File: src/rtl/decimation_engine.sv
// decimation_engine: programmable-ratio sample decimator, pick or min/max mode.
// Build option: define DECIM_PEAK_EN to include the peak (min/max) datapath.
module decimation_engine #(
    parameter int CNT_W  = 24,
    parameter int DATA_W = 8
) (
    input  logic              CLK,
    input  logic              RST,
    input  logic              RUN,
    input  logic [CNT_W-1:0]  Decimation_IN,
    input  logic              MODE,
    input  logic              DATA_VALID,
    input  logic [DATA_W-1:0] DATA_IN,
    output logic              OUT_VALID,
    output logic [DATA_W-1:0] OUT_MAX,
    output logic [DATA_W-1:0] OUT_MIN,
    output logic              CLK_EN,
    output logic              BUSY
);

    typedef enum logic {
        S_IDLE,
        S_RUN
    } state_e;

    state_e            state_q;
    logic [CNT_W-1:0]  cnt_q;
    logic              first_q;
    logic              run_q;
    logic              valid_q;
    logic              clk_en_q;
    logic              busy_q;
    logic [DATA_W-1:0] max_q;
    logic [DATA_W-1:0] min_q;
    logic [DATA_W-1:0] res_max_d;
    logic [DATA_W-1:0] res_min_d;
    logic              win_end;

    assign win_end = DATA_VALID && (cnt_q == '0);

`ifdef DECIM_PEAK_EN
    logic              mode_q;
    logic [DATA_W-1:0] acc_max_q;
    logic [DATA_W-1:0] acc_min_q;
    logic [DATA_W-1:0] max_d;
    logic [DATA_W-1:0] min_d;

    // Running extremes including the current sample; a fresh window restarts them
    always_comb begin
        max_d = DATA_IN;
        min_d = DATA_IN;
        if (!first_q) begin
            if (acc_max_q > DATA_IN) max_d = acc_max_q;
            if (acc_min_q < DATA_IN) min_d = acc_min_q;
        end
        res_max_d = mode_q ? max_d : DATA_IN;
        res_min_d = mode_q ? min_d : DATA_IN;
    end
`else
    logic unused_peak;

    // Without the peak datapath every window is a plain pick
    always_comb begin
        res_max_d = DATA_IN;
        res_min_d = DATA_IN;
    end

    assign unused_peak = ^{MODE, first_q};
`endif

    // Input run synchroniser and memory-write enable delay
    always_ff @(posedge CLK or negedge RST) begin
        if (!RST) begin
            run_q    <= 1'b0;
            clk_en_q <= 1'b0;
        end else begin
            run_q    <= RUN;
            clk_en_q <= valid_q;
        end
    end

    // Window FSM: counts accepted samples and emits one result per window
    always_ff @(posedge CLK or negedge RST) begin
        if (!RST) begin
            state_q   <= S_IDLE;
            cnt_q     <= '0;
            first_q   <= 1'b1;
            valid_q   <= 1'b0;
            busy_q    <= 1'b0;
            max_q     <= '0;
            min_q     <= '0;
`ifdef DECIM_PEAK_EN
            mode_q    <= 1'b0;
            acc_max_q <= '0;
            acc_min_q <= '0;
`endif
        end else begin
            valid_q <= 1'b0;
            unique case (state_q)
                S_IDLE: begin
                    if (run_q) begin
                        cnt_q   <= Decimation_IN;
                        first_q <= 1'b1;
                        busy_q  <= 1'b1;
                        state_q <= S_RUN;
`ifdef DECIM_PEAK_EN
                        mode_q  <= MODE;
`endif
                    end
                end
                S_RUN: begin
                    if (!run_q) begin
                        busy_q  <= 1'b0;
                        state_q <= S_IDLE;
                    end else if (DATA_VALID) begin
                        first_q <= 1'b0;
`ifdef DECIM_PEAK_EN
                        acc_max_q <= max_d;
                        acc_min_q <= min_d;
`endif
                        if (win_end) begin
                            valid_q <= 1'b1;
                            max_q   <= res_max_d;
                            min_q   <= res_min_d;
                            cnt_q   <= Decimation_IN;
                            first_q <= 1'b1;
`ifdef DECIM_PEAK_EN
                            mode_q  <= MODE;
`endif
                        end else begin
                            cnt_q <= cnt_q - {{(CNT_W-1){1'b0}}, 1'b1};
                        end
                    end
                end
                default: begin
                    state_q <= S_IDLE;
                end
            endcase
        end
    end

    assign OUT_VALID = valid_q;
    assign OUT_MAX   = max_q;
    assign OUT_MIN   = min_q;
    assign CLK_EN    = clk_en_q;
    assign BUSY      = busy_q;

endmodule

File: config.mk
export PLATFORM = asap7
export DESIGN_NAME = decimation_engine
export DESIGN_NICKNAME = d
export VERILOG_FILES = /design/src/rtl/decimation_engine.sv
export SDC_FILE = /design/constraint.sdc
export NUM_CORES = 1
export LEC_CHECK = 0
export ABC_CLOCK_PERIOD_IN_PS = 210
export BUFFER_PORTS_ARGS = -buffer_cell BUFx2_ASAP7_75t_R
export CAP_MARGIN = 30
export CORE_MARGIN = 2
export CORE_UTILIZATION = 51
export CORNER = BC
export CTS_CLUSTER_SIZE = 20
export DETAILED_ROUTE_END_ITERATION = 7
export PLACE_DENSITY = 0.77
export SYNTH_ARGS = -nofsm -noshare
export SYNTH_HDL_FRONTEND = slang
export SYNTH_SLANG_ARGS = --single-unit
File: constraint.sdc
# times in ps, capacitances in fF
create_clock -name CLK -period 210 [get_ports CLK]
set_clock_uncertainty 20 [all_clocks]
set_input_delay 21 -clock CLK [delete_from_list [all_inputs] [get_ports CLK]]
set_output_delay 21 -clock CLK [all_outputs]
set_load 5 [all_outputs]
==> Word level (Yosys, flattened, before mapping) <==
Cells that the tools add are included.
{ "totals": {"ff_bits": 37, "input_bits": 37, "output_inout_bits": 19, "wordCells": 31} }
{ "op_classes": {"n_addsub": 1, "reduce_logical": 5, "bitwise": 1, "eq_ne": 4, "muxes": 13} }
{ "ops": {"columns": ["cell", "count"], "rows": [
  ["$mux 24", 4],
  ["$pmux 24 s2", 1],
  ["$logic_not 24->1", 1],
  ["$sub 24x1->24 const B", 1],
  ["$mux 1", 7],
  ["$ne 2x2->1 const B", 3],
  ["$reduce_and 4->1", 1],
  ["$reduce_and 3->1", 1],
  ["$ne 2x1->1 const B", 1],
  ["$pmux 1 s2", 1],
  ["$reduce_and 2->1", 1],
  ["$logic_and 1x1->1", 1],
  ["$not 1->1", 1]
]} }

==> Longest topological paths before layout <==
Gate-level depths: netlist of the first run.
{ "logic_depth": {"ltp_word": 6, "depth_mapped": 8, "depth_no_buf": 5} }

==> Worst setup path after synthesis of the first run <==
Ideal clock, no wire load.
{ "synth_timing": {"kind": "reg-to-reg", "startpoint": "reg cnt_q[16]", "endpoint": "reg cnt_q[3]", "setup_time_ps": 14.9, "required_ps": 175.1, "path_buffers": 2, "path_stages_with_launch": 8, "t_arrival_ps": 198.4, "path_slack_ps": -23.3, "synth_period_minus_slack_ps": 233.3, "path_cell_list": "DFFASRHQNx1 > AND3x1 > BUFx6f > AND5x2 > AO31x2 > BUFx6f > OR5x1 > AND4x2"} }
{ "synth_between": {"elab_chain_len": 6} }
{ "synth_lines": {"columns": ["item", "line_no", "source"], "rows": [
  ["from (decl)", "27", "logic [CNT_W-1:0] cnt_q;"],
  ["from (signal assigned)", "102", "cnt_q <= Decimation_IN;"],
  ["from (signal assigned)", "125", "cnt_q <= Decimation_IN;"],
  ["from (signal assigned)", "131", "cnt_q <= cnt_q - {{(CNT_W-1){1'b0}}, 1'b1};"],
  ["$logic_not 24->1", "39", "assign win_end = DATA_VALID && (cnt_q == '0);"],
  ["$logic_and 1x1->1", "39", null],
  ["$mux 24", "121", "if (win_end) begin"],
  ["$mux 24", "115", "end else if (DATA_VALID) begin"],
  ["$mux 24", "112", "if (!run_q) begin"],
  ["$pmux 24 s2", "99", "unique case (state_q)"]
]} }
Every way passes these cells. The select of a mux whose other input is x is not followed.
A chain may end at the register's enable or synchronous reset.

==> Worst setup path in the final report of the first run <==
{ "layout_timing": {"startpoint": "reg cnt_q[2]", "endpoint": "reg cnt_q[23]"} }
{ "layout_between": {"elab_chain_len": 6, "word_cells_on_any_way": 7, "cone_classes": "1 x add/sub; 4 x mux; 2 x reduce/logical"} }
{ "layout_lines": {"columns": ["item", "line_no"], "rows": [
  ["branches (longest 2 deep; another with $sub 24x1->24)", null],
  ["$mux 24 *", "121"],
  ["$mux 24 *", "115"],
  ["$mux 24 *", "112"],
  ["$pmux 24 s2 *", "99"]
]} }
Mark *: on every way between the ends. The select of a mux whose other input is x is not followed.

==> reports/metrics.yaml, run 1 <==
route:
  vias: 3664
  m4_length_um: 129
  wl_m3_um: 572
  wire_per_inst_um: 2.02
  first_iter_violations: 92
  first_pass_iters: 3
  drt-m2-wl_um: 348
  avgViaCountPerCell: 6.74
  remaining_drc_errors: 0
  wl_um: 1100
  ant_nets: 0
run_status:
  status: "complete, but fails checks"
  violations: "negative setup slack"
die:
  dieArea_um2: 156
  die_y_um: 12.5
  initial_core_util_pct: 53.9
  num_io_pins: 56
  coreArea_um2: 68.2
  rows: 30
  die_w_um: 12.5
global_route:
  grt_pass1_wl_um: 1670
  grt_max_degree: 38
  grt_overflow: 0
  top_usage_layer: "M3"
  m4_usage_pct: 2.00
  grt_pass1_vias: 3420
  groute.layer.m2.usage_pct: 17.1
  track_usage_pct: 8.25
  grt_use_m3_pct: 17.8
critical_path:
  end_kind: "flop"
  crit_type: "reg2reg"
  r2r-end: "cnt_q[23]"
  worstPathRequired_ps: 217
  critical_path.max_fanout: 6
  r2r_cells: 6
  r2r_slack_ps: -20
  start_kind: "flop"
  r2r-start: "cnt_q[2]"
  cp.arrival_ps: 237
layout:
  finish.utilization_pct: 80.9
  multiInputGateArea_um2: 19.7
  layout_common_cells: "126 x BUFx2, 55 x BUFx3, 39 x INVx1"
  final.fill_count: 278
  register_area_um2: 14.0
  nets: 520
  mostFrequentLayoutCell: "BUFx2"
  area_growth_syn_to_layout_pct: 50.0
  finalInstanceArea_um2: 55.2
  drive_above_1_share_pct: 51.2
  instances_no_fill: 544
  n_antenna_cell: 0
power:
  ir_drop_mv: 4.88
  power.density_nw_per_um2: 15600
  leakage_uw: 0.0321
timing:
  setup_violations: 32
  worst_pin_slew_ps: 124
  fmax_mhz: 4350
  relSlewSlack_pct: 61.1
  period_minus_slack_ps: 230
  min_period_over_period_pct: 109
  rsz0062_at_grt: "true"
  maxSlewViolCount: 0
  fin_setup_tns_ps: -509
  hold_viol_final: 0
  setup_ws_ps: -19.7
cts:
  cts_tree: "done"
  clockBufferDepth: 2
  clkTransAtPathRegs_ps: 27
  cts-root-buf: "BUFx2"
  cts_buffers: 5
  htreeDepth: 2
  clock-sinks: 37
  clk_latency_ps: 40
yosys:
  ys_seq_area_share_pct: 38.1
  ys.flop_type: "DFFASRHQNx1"
  synth_cell_types: 35
  syn_inst: 281
  yosysWarnings: 1
  synth_seq_cells: 37
  async_flop_share_pct: 100
  synth.cell_area_um2: 36.8
  postSynthAreaPerCell_um2: 0.131
place:
  placed_area_um2: 47.2
  placed_cells: 458
  finalWeightedCongestion: 0.595
  io_buffers: 54
  dp_hpwl_um: 702
  pre_cts_ws_ps: -21.5
worst_hold_path:
  hp-class: "in2async"
run:
  cap_violations: 0
[where the power goes]
| group | switching [uW] | total, uW | internal, uW | leakage (uW) |
|---|---|---|---|---|
| Sequential | 26.9 | 292 | 265 | 0.00442 |
| Combinational | 177 | 369 | 192 | 0.0269 |
| Clock | 94.8 | 202 | 107 | 0.000750 |
| Total | 299 | 864 | 565 | 0.0321 |
[kinds of logic after synthesis]
logic type	share of synthesized area, %
compound gates	16.6
other cells	0.119
flops	38.1
simple gates	32.6
fa+ha+maj	0.357
buf+inv	12.1
[cell type report]
type | instances | area share [%]
Timing Repair Buffer | 189 | 28.1
Inverter | 39 | 3.09
Clock buffer | 8 | 1.72
Tap cell | 60 | 3.17
Tie cell | 37 | 2.93
Sequential cell | 37 | 25.4
Multi-Input combinational cell | 174 | 35.6
[what timing repair did]
item | in CTS | in global routing
hold buffers | 66 | 0
endpoints found under the setup margin | 32 | 32
pin swaps | 17 | 27
endpoints found under the hold margin | 70 | 0
setup buffers | 6 | 1
cloned | 3 | 2
resized for setup | 8 | 10
[cell usage after synthesis, types with 9 or more instances]
master / number / area, um2
INVx1: 39 / 1.71
AND4x1: 15 / 1.53
OR3x1: 25 / 2.19
DFFASRHQNx1: 37 / 14.0
AND3x1: 12 / 1.05
OA21x2: 12 / 1.22
AND5x1: 9 / 1.05
AO21x1: 10 / 0.875
BUFx2: 17 / 1.24
OA211x2: 10 / 1.17
OR4x1: 10 / 1.02
NAND2x1: 26 / 2.27
[critical path, stage by stage, from the launching register on]
cell         delay [ps]
DFFASRHQNx1          50
AND4x2               37
AND4x1               28
AO31x2               24
BUFx3                20
OR5x1                17
AND3x1               19
[metrics by stage]
stage | total power, uW | hold slack [ps]
after detailed placement | 615 | 2.38
after floorplan | 505 | -15.9
final | 864 | 0.598
after global routing | 884 | 1.32
after global placement | 611 | 2.13
after CTS | 840 | 1.33
[registers in the layout, summed over array words and instances, names as in the netlist]
signal and cells:
CLK_EN 1, BUSY 1, OUT_VALID 1, run_q 1, cnt_q 24, OUT_MIN 8
state_q 1
[how the worst max path moves through the flow]
stage                     cells past startpoint         to  startpoint  slack [ps]
after floorplan                               7  cnt_q[19]   cnt_q[17]         -19
after global placement                        7  cnt_q[10]    cnt_q[2]         -20
after detailed placement                      7  cnt_q[10]    cnt_q[2]         -22
after CTS                                     6   cnt_q[3]    cnt_q[2]         -14
after global routing                          6   cnt_q[3]    cnt_q[2]         -21
final                                         6  cnt_q[23]    cnt_q[2]         -20
[layer usage]
metal / part of all wire, % / vias to the layer above
M7: 0 / -
M6: 0 / 0
M5: 4.3 / 0
M4: 12 / 43
M3: 52 / 312
M2: 32 / 1946
M1: - / 1363
No activity file was read; power rests on OpenSTA's default activity.
==> inputs of run 2 (changes only) <==
==> constraint.sdc (replaced) <==
# times in ps, capacitances in fF
create_clock -name CLK -period 210 [get_ports CLK]
set_clock_uncertainty 20 [all_clocks]
set_input_delay 42 -clock CLK [delete_from_list [all_inputs] [get_ports CLK]]
set_output_delay 42 -clock CLK [all_outputs]
set_load 5 [all_outputs]
==> run 2 against run 1 <==
Compared with the run above:
- flip-flop and latch count unchanged
- die area unchanged
- the flow still finishes with violations (negative setup slack)
- final cell count shrank 8.1%
- critical path depth did not move
- largest power group unchanged
- critical endpoint is now cnt_q[18]
- clock-buffer cell count shrank 2
- core utilization shrank 5.4 points
==> reports/metrics.yaml, run 2 (same netlist as run 1, synthesis figures left out) <==
power:
  p_switching_uw: 294  # -1.6%
  pwr-share-comb_pct: 42.5  # -0.3 points
  seqPwrFrac_pct: 36.1  # +2.3 points
  leakage_uw: 0.0300  # -6.5%
  pwr-share-clk_pct: 21.4  # -2.0 points
  sw_frac_of_total_pct: 36.3  # +1.7 points
  ir_drop_mv: 5.00  # +2.4%
  power.density_nw_per_um2: 15700  # +0.55%
  p_int_uw: 516  # -8.6%
die:
  die_y_um: 12.5  # unchanged
  initial_core_util_pct: 53.9  # unchanged
  coreArea_um2: 68.2  # unchanged
  num_io_pins: 56  # unchanged
  dieArea_um2: 156  # unchanged
  die_w_um: 12.5  # unchanged
  rows: 30  # unchanged
timing:
  maxSlewViolCount: 0  # unchanged
  holdWs_ps: 2.77  # +2.17 ps
  fin_setup_tns_ps: -430  # +79.2 ps
  min_period_over_period_pct: 109  # -0.52 points
  relSlewSlack_pct: 62.6  # +1.5 points
  setup_violations: 32  # unchanged
  hold_viol_final: 0  # unchanged
  worst_pin_slew_ps: 120  # -4.82 ps
  fmax_mhz: 4370  # +0.48%
  period_minus_slack_ps: 229  # -1.09 ps
  rsz0062_at_grt: "true"
  setup_ws_ps: -18.6  # +1.09 ps
cts:
  clock-sinks: 37  # unchanged
  clockBufferDepth: 2  # unchanged
  htreeDepth: 2  # unchanged
  clk_latency_ps: 41  # about the same
  cts_tree: "done"
  clkTransAtPathRegs_ps: 31  # +4 ps
  cts-root-buf: "BUFx2"
  cts_buffers: 5  # unchanged
global_route:
  grt_pass1_wl_um: 1510  # -9.6%
  grt_use_m3_pct: 15.9  # -1.9 points
  grt_pass1_vias: 3107  # -9.2%
  m4_usage_pct: 2.58  # +0.57 points
  grt_max_degree: 38  # unchanged
  track_usage_pct: 7.54  # -0.72 points
  grt_overflow: 0  # unchanged
  top_usage_layer: "M3"
  groute.layer.m2.usage_pct: 15.4  # -1.7 points
route:
  first_iter_violations: 92  # unchanged
  wire_per_inst_um: 1.92  # -4.8%
  avgViaCountPerCell: 6.60  # -2.0%
  wl_um: 960  # -12%
  ant_nets: 0  # unchanged
  remaining_drc_errors: 0  # unchanged
  vias: 3301  # -9.9%
  first_pass_iters: 4  # +1
layout:
  largest_reg_flops: 24  # unchanged
  drive_above_1_share_pct: 45.5  # -5.8 points
  layout_common_cells: "71 x BUFx2, 66 x BUFx3, 39 x INVx1"
  regMostFlops: "cnt_q"
  n_antenna_cell: 0  # unchanged
  instances_no_fill: 500  # -8.1%
  final.fill_count: 344  # +24%
  finish.utilization_pct: 75.5  # -5.4 points
  nets: 476  # -8.5%
  area_growth_syn_to_layout_pct: 40.0
  mostFrequentLayoutCell: "BUFx2"
place:
  dp_hpwl_um: 709  # +1.0%
  pre_cts_ws_ps: -15.1  # +6.43 ps
  placed_cells: 463  # +1.1%
  finalWeightedCongestion: 0.600  # +0.87%
  io_buffers: 54  # unchanged
run:
  cap_violations: 0  # unchanged
critical_path:
  end_kind: "flop"
  r2r-start: "cnt_q[6]"
  r2r_cells: 6  # unchanged
  cp.arrival_ps: 236  # about the same
  critical_path.max_fanout: 6  # unchanged
  r2r_slack_ps: -19  # about the same
  worstPathRequired_ps: 218  # about the same
  start_kind: "flop"
  crit_type: "reg2reg"
  r2r-end: "cnt_q[18]"
worst_hold_path:
  hp-start: "RUN"
  hp-class: "in2reg"
  min_path_cells: 3
  worstHoldEndpoint: "run_q"
run_status:
  status: "complete, but fails checks"
  violations: "negative setup slack"
run 2: layer usage:
| layer | up-vias | wire length [um] |
|---|---|---|
| M5 | 0 | 52 |
| M4 | 47 | 104 |
| M2 | 1757 | 315 |
| M6 | 0 | 0 |
| M7 | - | 0 |
| M3 | 222 | 488 |
| M1 | 1275 | - |
run 2: critical path, cell delays in order (launching register included):
cell and delay [ps]:
DFFASRHQNx1 56, AND5x1 27, NAND3x2 16, OA31x2 32, BUFx2 23, OR3x1 15
AND4x2 24
run 2: worst max path at each step:
stage / depth (start not counted) / start / to / slack (ps)
4_1_cts: 7 / cnt_q[2] / cnt_q[12] / -15
2_1_floorplan: 7 / cnt_q[17] / cnt_q[19] / -19
6_report: 6 / cnt_q[6] / cnt_q[18] / -19
3_3_place_gp: 6 / cnt_q[2] / cnt_q[3] / -13
3_5_place_dp: 6 / cnt_q[22] / cnt_q[3] / -15
5_1_grt: 6 / cnt_q[6] / cnt_q[18] / -22
run 2: area by class of cell:
cell class	instances	area, um2	area share, %
well taps	60	1.75	3.40
clock buffers	6	0.598	1.16
clock inverters	2	0.190	0.368
flip-flops and latches	37	14.0	27.2
inverters	39	1.71	3.31
tie cells	37	1.62	3.14
multi-input cells	174	19.1	37.0
repair buffers	145	12.6	24.4
run 2: per-stage QoR:
stage | power (uW) | cell area, um2
6_report | 810 | 51.5
5_1_grt | 835 | 51.5
4_1_cts | 805 | 51.0
3_5_place_dp | 616 | 47.3
3_3_place_gp | 609 | 47.3
2_1_floorplan | 505 | 38.9
run 2: power groups by stage:
stage	Sequential (uW)	Clock, uW	Combinational (uW)
finish	293	173	345
global route	295	182	358
CTS	292	174	338
detailed placement	300	0	316
global placement	299	0	310
floorplan	311	0	194
run 2: repair_timing:
| item | 4_1_cts | 5_1_grt |
|---|---|---|
| setup buffers | 13 | 2 |
| hold buffers | 10 | 1 |
| gates cloned | 2 | 2 |
| hold endpoints to repair | 9 | 3 |
| setup endpoints to repair | 32 | 32 |
| pin swaps | 14 | 15 |
| gates resized for setup | 16 | 6 |
==> inputs of run 3 (changes only) <==
--- a/config.mk
+++ b/config.mk
@@ -9,11 +9,12 @@
 export BUFFER_PORTS_ARGS = -buffer_cell BUFx2_ASAP7_75t_R
 export CAP_MARGIN = 30
 export CORE_MARGIN = 2
-export CORE_UTILIZATION = 51
+export CORE_UTILIZATION = 52
 export CORNER = BC
+export CTS_BUF_LIST = BUFx8_ASAP7_75t_R
 export CTS_CLUSTER_SIZE = 20
 export DETAILED_ROUTE_END_ITERATION = 7
-export PLACE_DENSITY = 0.77
+export PLACE_DENSITY = 0.78
 export SYNTH_ARGS = -nofsm -noshare
 export SYNTH_HDL_FRONTEND = slang
 export SYNTH_SLANG_ARGS = --single-unit
==> run 3 against run 2 <==
Compared with the run above:
- core utilization increased by 0.33 points
- maximum frequency up 2.7%
- the flow still finishes with violations (negative setup slack)
- first-iteration DRC count up 9.8%
==> reports/metrics.yaml, run 3 (same netlist as run 1, synthesis figures left out) <==
critical_path:
  cp.arrival_ps: 225  # -11 ps
  end_kind: "flop"
  crit_type: "reg2reg"
  worstPathRequired_ps: 212  # -5 ps
  start_kind: "flop"
  critical_path.max_fanout: 8  # +2
power:
  power.density_nw_per_um2: 17300  # +9.8%
  p_switching_uw: 291  # -0.88%
  ir_drop_mv: 4.97  # -0.64%
  pwr-share-comb_pct: 38.6  # -3.9 points
  sw_frac_of_total_pct: 33.0  # -3.2 points
  seqPwrFrac_pct: 33.4  # -2.7 points
  pwr-share-clk_pct: 28.0  # +6.6 points
  p_int_uw: 591  # +14%
  finalPower_uw: 882  # +8.9%
  leakage_uw: 0.0296  # -1.3%
layout:
  register_area_um2: 14.0  # unchanged
  drive_above_1_share_pct: 44.4  # -1.1 points
  finish.utilization_pct: 75.8  # +0.33 points
  instances_no_fill: 486  # -2.8%
  multiInputGateArea_um2: 19.4  # +1.7%
  layout_common_cells: "64 x BUFx2, 53 x BUFx3, 39 x INVx1"
  finalInstanceArea_um2: 51.1  # -0.85%
  nets: 462  # -2.9%
  largest_reg_flops: 24  # unchanged
  area_growth_syn_to_layout_pct: 38.8
  n_antenna_cell: 0  # unchanged
  regMostFlops: "cnt_q"
  final.fill_count: 325  # -5.5%
  mostFrequentLayoutCell: "BUFx2"
timing:
  maxSlewViolCount: 0  # unchanged
  relSlewSlack_pct: 57.4  # -5.2 points
  period_minus_slack_ps: 223  # -5.91 ps
  min_period_over_period_pct: 106  # -2.8 points
  setup_ws_ps: -12.7  # +5.91 ps
  fin_setup_tns_ps: -281  # +149 ps
  hold_viol_final: 0  # unchanged
  setup_violations: 31  # -3.1%
  fmax_mhz: 4490  # +2.7%
  rsz0062_at_grt: "true"
  worst_pin_slew_ps: 136  # +16.7 ps
route:
  remaining_drc_errors: 0  # unchanged
  vias: 3286  # -0.45%
  ant_nets: 0  # unchanged
  first_iter_violations: 101  # +9.8%
  avgViaCountPerCell: 6.76  # +2.4%
  first_pass_iters: 4  # unchanged
  wire_per_inst_um: 2.00  # +4.1%
  wl_um: 971  # +1.1%
cts:
  cts-root-buf: "BUFx8"
  cts_buffers: 5  # unchanged
  clockBufferDepth: 2  # unchanged
  cts_tree: "done"
  clock-sinks: 37  # unchanged
  htreeDepth: 2  # unchanged
  clk_latency_ps: 36  # -5 ps
  clkTransAtPathRegs_ps: 12  # -20 ps
die:
  num_io_pins: 56  # unchanged
  die_y_um: 12.4  # -0.66%
  die_w_um: 12.4  # -0.66%
  rows: 30  # unchanged
  dieArea_um2: 154  # -1.3%
  initial_core_util_pct: 54.6  # +0.70 points
  coreArea_um2: 67.4  # -1.3%
place:
  placed_area_um2: 47.1  # -0.55%
  finalWeightedCongestion: 0.564  # -6.1%
  dp_hpwl_um: 686  # -3.2%
  placed_cells: 458  # -1.1%
  io_buffers: 54  # unchanged
global_route:
  grt_max_degree: 38  # unchanged
  grt_pass1_vias: 3102  # -0.16%
  grt_overflow: 0  # unchanged
  grt_pass1_wl_um: 1490  # -1.3%
  track_usage_pct: 7.48  # -0.057 points
run:
  cap_violations: 0  # unchanged
run_status:
  violations: "negative setup slack"
  status: "complete, but fails checks"
worst_hold_path:
  hp-class: "in2reg"
==> run 3: changes by cell type in the layout (fill, tap and decap cells not counted), sizes merged <==
cell	change
BUF	-13
INV	-1
==> run 3: area by class of cell <==
class	count	area share, %
flip-flops and latches	37	27.5
inverters	39	3.34
tie cells	37	3.17
repair buffers	131	22.1
clock buffers	7	2.40
well taps	60	3.42
multi-input cells	174	38.0
clock inverters	1	0.114
==> run 3: worst max-delay path, cell delays in order (launching register included) <==
cell	delay, ps
DFFASRHQNx1	43
AND4x2	31
AND5x2	32
AO31x2	24
BUFx4f	20
OR3x1	14
AND4x1	22
==> run 3: repair_timing <==
item / CTS / global route
gates resized for setup: 17 / 4
hold endpoints to repair: 5 / 3
hold buffers: 6 / 3
gates cloned: 3 / 1
pin swaps: 16 / 8
endpoints found under the setup margin: 32 / 32
setup buffers: 7 / 0
==> run 3: metal layers <==
metal | vias up | track usage, % | wire length [um]
M7 | - | 0 | 0
M4 | 47 | 2.33 | 120
M5 | 0 | 2.60 | 47
M1 | 1247 | - | -
M3 | 252 | 16.4 | 504
M2 | 1740 | 14.8 | 298
M6 | 0 | 0 | 0
==> run 3: path summary, 6_finish.rpt <==
path,start,to,slack [ps],cells after the start
setup / recovery,cnt_q[20],cnt_q[4],-13,6
hold / removal,DATA_IN[5],OUT_MIN[5],0.8,2
setup reg to reg,cnt_q[20],cnt_q[4],-13,6
hold reg to reg,OUT_VALID,CLK_EN,14,1
max in group asynchronous,RST,cnt_q[11],135,1
min in group asynchronous,RST,cnt_q[2],2,1
==> run 3: power groups by stage <==
stage / combinational [uW] / sequential (uW) / clock, uW
floorplan: 194 / 311 / 0
global placement: 307 / 299 / 0
detailed placement: 311 / 300 / 0
CTS: 332 / 294 / 247
global route: 352 / 296 / 255
finish: 340 / 295 / 247
==> run 3: per-stage QoR <==
step | hold slack, ps | worst slack, ps
after detailed placement | 13.5 | -22.2
after global placement | 13.8 | -19.9
after global routing | 0.0136 | -15.1
final | 0.778 | -12.7
after CTS | 0.216 | -8.24
after floorplan | 5.10 | -18.9
